## src/rtl/serial_ones_comp_rx.sv

```systemverilog
// serial_ones_comp_rx: bit-serial receiver that decodes a one's-complement serial frame into a parallel word
//   clk        - rising-edge clock
//   rst        - synchronous active-high reset
//   in_valid   - bit strobe; in_data sampled only when high
//   in_data    - serial line (complemented domain)
//   out_data   - recovered true word, held until the next frame completes
//   out_valid  - one-cycle pulse when out_data/parity_err update
//   parity_err - even-parity mismatch for out_data
//   busy       - frame in progress
module serial_ones_comp_rx #(
    parameter int WIDTH     = 8,
    parameter bit PARITY_EN = 1'b1
) (
    input  logic             clk,
    input  logic             rst,
    input  logic             in_valid,
    input  logic             in_data,
    output logic [WIDTH-1:0] out_data,
    output logic             out_valid,
    output logic             parity_err,
    output logic             busy
);
    localparam int CW = $clog2(WIDTH);
    typedef enum logic [1:0] {IDLE, DATA, PARITY} state_t;
    state_t           state_q, state_d;
    logic [CW-1:0]    cnt_q, cnt_d;
    logic [WIDTH-1:0] shift_q, shift_d;
    logic [WIDTH-1:0] out_data_q, out_data_d;
    logic             out_valid_q, out_valid_d;
    logic             parity_err_q, parity_err_d;
    logic [WIDTH-1:0] word_now;
    logic             last_bit;
    // Word including the bit being sampled this edge, so completion needs no extra cycle.
    always_comb begin
        word_now = shift_q;
        word_now[cnt_q] = ~in_data;
    end
    assign last_bit = (cnt_q == CW'(WIDTH - 1));
    always_ff @(posedge clk) begin
        if (rst) begin
            state_q      <= IDLE;
            cnt_q        <= '0;
            shift_q      <= '0;
            out_data_q   <= '0;
            out_valid_q  <= 1'b0;
            parity_err_q <= 1'b0;
        end else begin
            state_q      <= state_d;
            cnt_q        <= cnt_d;
            shift_q      <= shift_d;
            out_data_q   <= out_data_d;
            out_valid_q  <= out_valid_d;
            parity_err_q <= parity_err_d;
        end
    end
    always_comb begin
        state_d = state_q;
        case (state_q)
            IDLE:    state_d = (in_valid && in_data) ? DATA : IDLE;
            DATA:    state_d = (in_valid && last_bit) ? (PARITY_EN ? PARITY : IDLE) : DATA;
            PARITY:  state_d = in_valid ? IDLE : PARITY;
            default: state_d = IDLE;
        endcase
    end
    always_comb begin
        cnt_d        = cnt_q;
        shift_d      = shift_q;
        out_data_d   = out_data_q;
        out_valid_d  = 1'b0;
        parity_err_d = parity_err_q;
        if (in_valid) begin
            case (state_q)
                IDLE: cnt_d = '0;
                DATA: begin
                    shift_d = word_now;
                    cnt_d   = last_bit ? '0 : cnt_q + 1'b1;
                    if (last_bit && !PARITY_EN) begin
                        out_data_d   = word_now;
                        out_valid_d  = 1'b1;
                        parity_err_d = 1'b0;
                    end
                end
                PARITY: begin
                    out_data_d   = shift_q;
                    out_valid_d  = 1'b1;
                    // Wire carries the complement of the even-parity bit.
                    parity_err_d = (^shift_q) != ~in_data;
                end
                default: cnt_d = '0;
            endcase
        end
    end
    always_comb begin
        busy       = (state_q != IDLE);
        out_data   = out_data_q;
        out_valid  = out_valid_q;
        parity_err = parity_err_q;
    end
endmodule

```

## config.mk

```make
export PLATFORM = ihp-sg13g2
export DESIGN_NAME = serial_ones_comp_rx
export DESIGN_NICKNAME = d
export VERILOG_FILES = /design/src/rtl/serial_ones_comp_rx.sv
export SDC_FILE = /design/constraint.sdc
export NUM_CORES = 1
export LEC_CHECK = 0
export BUFFER_PORTS_ARGS = -buffer_cell sg13g2_buf_2
export CORE_MARGIN = 24
export CORE_UTILIZATION = 51
export DETAILED_ROUTE_END_ITERATION = 8
export PLACE_DENSITY = 0.76
export REMOVE_ABC_BUFFERS = 1
export SLEW_MARGIN = 20
export SYNTH_ARGS = -nofsm -noshare
export SYNTH_HDL_FRONTEND = slang
export SYNTH_SLANG_ARGS = --single-unit
export TNS_END_PERCENT = 100
```

## constraint.sdc

```tcl
create_clock -name clk -period 1.1 [get_ports clk]
set_clock_uncertainty 0.1 [all_clocks]
set_input_delay 0 -clock clk [delete_from_list [all_inputs] [get_ports clk]]
set_output_delay 0 -clock clk [all_outputs]
set_load 0.05 [all_outputs]
```

==> qor.csv, run 1 <==
metric,value,unit
holdCritPathClass,in -> reg,
wire_per_inst,17.9,um
setup_viol,0,
post-place-cells,168,
crit_buf_inv,2,
reg2reg_depth,7,
path_delay_family,simple AND/OR/NAND/NOR gates,
num_tap_cells,0,
first_pass_iters,4,
num_vias,936,
cts_max_level,2,
numPortBuffers,14,
worst-path-stages,7,
critPathMaxStageDelay,210,ps
fin_cells,181,
ys.flop_type,dfrbpq_1,
cp_max_fo,5,
avgSynthCellArea,16.7,um2
antenna_found_initial,0,
drc,0,
grt_util_all_layers,3.76,%
layout_common_cells,"23 x tiehi, 21 x nand2_1, 21 x dfrbpq_1",
diodes,0,
drv_fanout,0,
io_pins,15,
max_cap_viol_count,0,
grt_pass1_vias,911,
syn_to_final_growth,19.6,%
dpl_cell_area,0.00241,mm2
post-route-cell-area,0.00255,mm2
numCtsBuffers,5,
dp_slack,-0.971,ps
rsz0062_at_grt,false,
final_antenna_net_count,0,
avgViaCountPerCell,5.17,
syn_inst,128,
initial_core_util,54.9,%
synthXorXnorAreaFrac,5.44,%
synth_compound_area_share,9.95,%
mostFrequentLayoutCell,tiehi,
r2r-start,state_q[0],
place.gp.congestion,0.479,
dieArea,0.0127,mm2
crit_end,shift_q[6],
cp.required,1080,ps
end_kind,flop,
drtIter0Drc,90,
coreArea,0.00389,mm2
fin_setup_tns,0,ps
ys_seq_area_share,52.8,%
p_per_area,573,mW/mm2
worstPathCellList,"buf_1, nand3b_1, buf_4, nor2_2, nand3_1, mux2_1, nor2_2",
rows,16,
relSlewSlack,92.7,%
cp_slowest_cell,dfrbpq_2,
synth_warnings,1,
layout.nets,186,
period_share,95.4,%
dpl.hpwl,2500,um
finalPower,1.46,mW
fin_crit,1050,ps
grt_max_degree,9,
start_kind,flop,
worst_pin_slew,184,ps
grt-ovfl-total,0,
critical_path_class,reg -> reg,
synth_comb_area_leader,simple AND/OR/NAND/NOR gates,
setup.worst_path.start,state_q[0],
status,finished clean,
cts.clk_slew.worst_paths,70,ps
die-height,113,um
synthMuxAreaShare,2.55,%
vdd_ir_drop_max,5.07,mV
wl,3240,um
hold_viol,0,
worst_slack,50.5,ps
reg2reg_to,shift_q[6],
arrival,1030,ps
crit_path_frequent_cell,nor2_2,
root_buffer,buf_2,
p_leak,94.6,nW
reg2reg_slack,50,ps
synth.ff_latch_count,23,
drive_gt1_share,16.0,%
grt_pass1_wl,5200,um
cts.sinks,23,
ys_types,26,
dieWidth,113,um
yosys.area_share.simple,23.2,%
clkLatencyLatePin,190,ps
clock.fmax,953,MHz
timing.final.max_slew_violations,0,
cts_tree,done,
netlist_area,0.00213,mm2
clock_path_buffers,2,
[worst min-delay path by stage]
stage	startpoint	end	slack [ps]	cells after the start
5_1_grt	rst	shift_q[2]	10	3
3_3_place_gp	rst	shift_q[1]	50	2
2_1_floorplan	rst	out_data[0]	-50	1
4_1_cts	in_valid	out_data[7]	0.2	4
6_report	rst	shift_q[6]	10	3
3_5_place_dp	rst	shift_q[0]	70	2
[cells in the mapped netlist, types with 3 or more instances]
master / number / area [um2]
nand2b_1: 4 / 36.3
inv_1: 5 / 27.2
dfrbpq_1: 23 / 1130
nand3_1: 3 / 27.2
o21ai_1: 6 / 54.4
nor3_1: 4 / 36.3
nor2_1: 12 / 87.1
xnor2_1: 8 / 116
a21oi_1: 15 / 136
mux2_1: 3 / 54.4
nand2_1: 21 / 152
[flip-flops by register name (all words and copies together), names as in the netlist]
signal,flops
out_data,8
state_q,2
cnt_q,3
out_valid,1
shift_q,8
parity_err,1
[cells by family (layout without fill, tap and decap cells)]
kind of cell	after synthesis	count (layout)
flops	23	23
simple gates	58	58
xor+xnor	8	8
buf+inv	12	43
mux	3	3
compound gates	23	23
other cells	1	23
[worst min-delay path, stage by stage]
cell	delay, ps
buf_2	70
buf_1	150
nor2_2	60
[cell type report]
| class | count | area [um2] |
|---|---|---|
| Clock buffer | 5 | 45.4 |
| Clock inverter | 1 | 5.44 |
| Fill cell | 200 | 1340 |
| Inverter | 5 | 27.2 |
| Multi-Input combinational cell | 92 | 884 |
| Sequential cell | 23 | 1130 |
| Tie cell | 23 | 167 |
| Timing Repair Buffer | 32 | 294 |
[per-stage QoR]
stage | hold slack [ps] | util [%]
6_report | 14.0 | 65.6
4_1_cts | 0.203 | 64.5
3_3_place_gp | 54.1 | 61.9
3_5_place_dp | 67.4 | 61.9
5_1_grt | 12.7 | 65.6
2_1_floorplan | -47.3 | -
[power breakdown]
group / total, mW / internal, mW / switching (mW)
logic: 0.0710 / 0.0283 / 0.0426
registers: 1.13 / 1.13 / 0.00346
clock network: 0.260 / 0.0937 / 0.166
[routing by layer]
layer / wire length [um] / up-vias / global-route usage [%]
Metal5: 0 / - / 0
Metal4: 37 / 0 / 0
Metal3: 1370 / 10 / 5.61
Metal2: 1830 / 401 / 9.94
Metal1: - / 525 / -
[timing repair]
action	in CTS	in global routing
hold endpoints to repair	5	0
endpoints found under the setup margin	6	13
cloned	0	0
pin swaps	0	1
hold buffers	3	0
gates resized for setup	1	3
setup buffers	0	4
Note: power is estimated with default switching activity, not from simulation.
==> inputs of run 2 (changes only) <==
Settings changed: BUFFER_PORTS_ARGS -buffer_cell sg13g2_buf_2 to not set, CORE_UTILIZATION 51 to 55, DONT_BUFFER_PORTS set to 1.
==> run 2 against run 1 <==
- final cell count fell by 3.3%
- sequential share of layout area rose by 1.1 points
- global-route usage rose by 0.37 points
- cell area fell by 2.5%
- hold slack improved by 84 ps
- clock power rose by 3%
- first-iteration DRC count rose by 12%
- power barely moved
- critical path type is now in -> reg
- critical endpoint is now shift_q[4]
==> qor.csv, run 2 (same netlist as run 1, synthesis figures left out) <==
metric,value,unit,change
num_vias,944,,+0.85%
grt_util_all_layers,4.12,%,+0.37 points
clkLatencyLatePin,210,ps,+20 ps
fin_setup_tns,0,ps,unchanged
cp_max_fo,8,,+3
grt_max_degree,24,,+15
reg2reg_to,shift_q[3],,
numCtsBuffers,5,,unchanged
worst_slack,27.6,ps,-22.9 ps
first_pass_iters,4,,unchanged
initial_core_util,60.8,%,+5.9 points
reg2reg_slack,60,ps,about the same
cts.clk_slew.worst_paths,60,ps,about the same
rows,15,,-1
coreArea,0.00351,mm2,-9.7%
holdCritPathClass,in -> reg,,
dieArea,0.0122,mm2,-4.2%
clock_path_buffers,2,,unchanged
cts_tree,done,,
end_kind,flop,,
clock.fmax,932,MHz,-2.1%
dieWidth,110,um,-2.1%
numPortBuffers,0,,-14
hold_path.startpoint,in_data,,
num_tap_cells,0,,unchanged
diodes,0,,unchanged
fin_util,70.9,%,+5.3 points
dp_slack,-7.22,ps,-6.25 ps
post-place-cells,159,,-5.4%
root_buffer,buf_2,,
dpl.hpwl,2480,um,-0.67%
max_cap_viol_count,0,,unchanged
cts_max_level,2,,unchanged
avgViaCountPerCell,5.39,,+4.3%
fin_cells,175,,-3.3%
worst_pin_slew,224,ps,+40.5 ps
p_per_area,588,mW/mm2,+2.6%
critical_path_class,in -> reg,,
cts.sinks,23,,unchanged
place.gp.congestion,0.491,,+2.6%
cp.required,1100,ps,+20 ps
arrival,1070,ps,+40 ps
relSlewSlack,91.0,%,-1.6 points
hold_end,parity_err,,
hold_viol,0,,unchanged
drv_fanout,0,,unchanged
r2r-start,state_q[0],,
setup_viol,0,,unchanged
antenna_found_initial,0,,unchanged
grt_pass1_wl,5440,um,+4.6%
fin_crit,1070,ps,+22.9 ps
wl,3370,um,+4.1%
die-height,110,um,-2.1%
rsz0062_at_grt,true,,
reg2reg_depth,5,,-2
grt-ovfl-total,0,,unchanged
vdd_ir_drop_max,6.53,mV,+29%
hold_ws,97.7,ps,+83.7 ps
layout_common_cells,"23 x tiehi, 21 x dfrbpq_1, 20 x nand2_1, 20 x buf_1, 15 x a21oi_1",,
timing.final.max_slew_violations,0,,unchanged
syn_to_final_growth,16.7,%,
final_antenna_net_count,0,,unchanged
io_pins,15,,unchanged
drive_gt1_share,9.71,%,-6.3 points
wire_per_inst,19.3,um,+7.7%
p_leak,75.1,nW,-21%
start_kind,input pin,,
period_share,97.5,%,+2.1 points
status,finished clean,,
mostFrequentLayoutCell,tiehi,,
drc,0,,unchanged
drtIter0Drc,101,,+12%
grt_pass1_vias,907,,-0.44%
layout.nets,180,,-3.2%
min_delay_path_depth,5,,+2
run 2: layer usage:
metal / vias up / wire length [um] / GRT usage [%]
Metal1: 514 / - / -
Metal2: 407 / 1940 / 11.0
Metal4: 0 / 115 / 0.0770
Metal3: 23 / 1310 / 6.01
Metal5: - / 0 / 0
run 2: final cells by class:
| type | instances | area (um2) |
|---|---|---|
| inverters | 5 | 27.2 |
| multi-input cells | 92 | 887 |
| clock buffers | 5 | 45.4 |
| flip-flops and latches | 23 | 1130 |
| fillers | 166 | 1020 |
| repair buffers | 26 | 227 |
| clock inverters | 1 | 5.44 |
| tie cells | 23 | 167 |
run 2: worst max-delay path: stages:
cell	delay (ps)
dlygate4sd3_1	450
nand3b_1	120
buf_4	100
nor3_1	170
nand2_1	110
o21ai_1	60
nor2_1	50
run 2: worst max-delay path by stage:
stage | cells after the start | slack [ps] | startpoint | end
final | 7 | 30 | in_valid | shift_q[4]
after detailed placement | 5 | -7 | state_q[0] | shift_q[4]
after global placement | 5 | 60 | state_q[0] | shift_q[6]
after CTS | 5 | 1 | state_q[0] | shift_q[3]
after global routing | 6 | -20 | in_valid | shift_q[0]
after floorplan | 5 | 60 | state_q[0] | shift_q[1]
run 2: power breakdown:
| part | switching [mW] | internal [mW] |
|---|---|---|
| sequential | 0.00471 | 1.13 |
| combinational | 0.0403 | 0.0229 |
| clock | 0.173 | 0.0936 |
| total | 0.218 | 1.25 |
run 2: per-stage QoR:
stage / total power, mW / area (um2)
after global placement: 1.19 / 2320
after floorplan: 1.19 / 2200
after global routing: 1.51 / 2490
after detailed placement: 1.19 / 2320
after CTS: 1.46 / 2440
final: 1.46 / 2490
run 2: what timing repair did:
item / in CTS / in global routing
endpoints found under the setup margin: 4 / 14
hold buffers: 3 / 0
gates resized for setup: 2 / 4
pin swaps: 1 / 0
hold endpoints to repair: 23 / 0
setup buffers: 1 / 1
==> inputs of run 3 (changes only) <==
Settings changed: CORE_UTILIZATION 55 to 54, PLACE_DENSITY 0.76 to 0.75.
==> run 3 against run 2 <==
- the flow now finishes with violations (hold timing)
- flip-flop and latch count unchanged
- combinational power decreased by 21%
- non-clock buffer count decreased by 6
- fmax increased by 3.6%
- sequential share of layout area increased by 0.64 points
- count of clock-buffer cells in the layout unchanged
- sequential power about the same
- hold slack got worse by 350 ps
- cell area decreased by 1.4%
- critical path depth decreased by 2
- power decreased by 1.2%
- critical path type is now reg -> reg
==> qor.csv, run 3 (same netlist as run 1, synthesis figures left out) <==
metric,value,unit,change
layout_common_cells,"23 x tiehi, 21 x nand2_1, 21 x dfrbpq_1",,
grt_util_all_layers,3.68,%,-0.44 points
rows,15,,unchanged
start_kind,flop,,
first_pass_iters,4,,unchanged
p_per_area,589,mW/mm2,+0.18%
clock_path_buffers,2,,unchanged
drv_fanout,0,,unchanged
coreArea,0.00354,mm2,+0.78%
layout.nets,174,,-3.3%
hold_ws,-256,ps,-353 ps
holdCritPathClass,in -> reg,,
hold_viol,22,,+22
hold_buffers,2,,-1
period_share,94.1,%,-3.4 points
syn_to_final_growth,15.1,%,
wl_metal4,126,um,+9.6%
relSlewSlack,90.9,%,-0.19 points
cts_max_level,2,,unchanged
numPortBuffers,0,,unchanged
cts.clk_slew.worst_paths,70,ps,about the same
root_buffer,buf_2,,
num_tap_cells,0,,unchanged
numCtsBuffers,5,,unchanged
fillers,170,,+2.4%
cp_max_fo,5,,-3
final_antenna_net_count,0,,unchanged
crit_buf_inv,1,,-1
num_vias,902,,-4.4%
violations,hold timing,,
max_cap_viol_count,0,,unchanged
grt_pass1_vias,906,,-0.11%
drtIter0Drc,59,,-42%
arrival,1010,ps,-60 ps
initial_core_util,60.3,%,-0.47 points
grt-ovfl-total,0,,unchanged
end_kind,flop,,
die-height,111,um,+0.52%
critical_path_class,reg -> reg,,
wl,3060,um,-9.4%
timing.final.max_slew_violations,0,,unchanged
dieArea,0.0123,mm2,+1.0%
clkLatencyLatePin,200,ps,about the same
path_delay_family,simple AND/OR/NAND/NOR gates,,
setup_viol,0,,unchanged
antenna_found_initial,0,,unchanged
fin_util,69.4,%,-1.5 points
io_pins,15,,unchanged
wl_metal3,1250,um,-4.7%
wl_metal2,1680,um,-14%
place.gp.congestion,0.496,,+0.92%
critPathMaxStageDelay,220,ps,-230 ps
status,finished with violations,,
wire_per_inst,18.1,um,-6.2%
finalPower,1.45,mW,-1.2%
dieWidth,111,um,+0.52%
grt_pass1_wl,5100,um,-6.2%
mostFrequentLayoutCell,tiehi,,
diodes,0,,unchanged
grt_max_degree,24,,unchanged
fin_crit,1030,ps,-37.8 ps
clock.fmax,966,MHz,+3.6%
drc,0,,unchanged
p_leak,78.1,nW,+4.0%
avgViaCountPerCell,5.34,,-1.1%
worstPathCellList,"nor2b_2, nand3_1, buf_1, or3_1, a21oi_1",,
cp_slowest_cell,dfrbpq_2,,
drive_gt1_share,9.47,%,-0.25 points
vdd_ir_drop_max,3.07,mV,-53%
cp.required,1070,ps,-30 ps
worst_pin_slew,229,ps,+4.65 ps
cts.sinks,23,,unchanged
cts_tree,done,,
run 3: cell types whose count changed in the layout (fill, tap and decap cells not counted), sizes merged:
| cell | change |
|---|---|
| buf | -5 |
| dlygate4sd3 | -2 |
| dlygate4sd2 | +1 |
run 3: power breakdown:
group          total (mW)  internal [mW]  switching (mW)
clock network       0.263         0.0937           0.169
registers            1.13           1.13         0.00433
logic              0.0502         0.0194          0.0308
run 3: per-stage QoR:
| stage | cell area [um2] | setup slack, ps | setup TNS, ps | instances |
|---|---|---|---|---|
| 5_1_grt | 2450 | -1.28 | -1.80 | 169 |
| 3_5_place_dp | 2320 | 17.6 | 0 | 158 |
| 6_report | 2450 | 65.3 | 0 | 169 |
| 2_1_floorplan | 2200 | 63.5 | 0 | 143 |
| 3_3_place_gp | 2320 | 60.8 | 0 | 158 |
| 4_1_cts | 2410 | 5.97 | 0 | 166 |
run 3: layout make-up:
class	count	area (um2)	share of cell area (%)
clock buffer	5	45.4	1.85
clock inverter	1	5.44	0.222
inverter	5	27.2	1.11
multi-input combinational	92	893	36.4
sequential	23	1130	46.0
tie	23	167	6.80
timing repair buffer	20	187	7.61
run 3: per-layer routing:
metal   vias to the layer above  part of all wire [%]  global-route usage (%)
Metal1                      496                     -                       -
Metal2                      385                    55                    9.49
Metal3                       21                    41                    5.63
Metal4                        0                   4.1                  0.0768
Metal5                        -                     0                       0
run 3: timing repair:
| item | CTS | global route |
|---|---|---|
| gates resized for setup | 1 | 5 |
| hold endpoints to repair | 23 | 22 |
| setup endpoints to repair | 2 | 12 |
| setup buffers | 0 | 3 |
| pin swaps | 0 | 1 |
run 3: path summary, 6_finish.rpt:
check	end	slack, ps	start	cells after the start
worst min-delay path	shift_q[5]	-260	rst	1
worst min register to register	out_data[6]	190	out_data[6]	2
worst max-delay path	shift_q[3]	70	state_q[0]	5
worst max register to register	shift_q[3]	70	state_q[0]	5
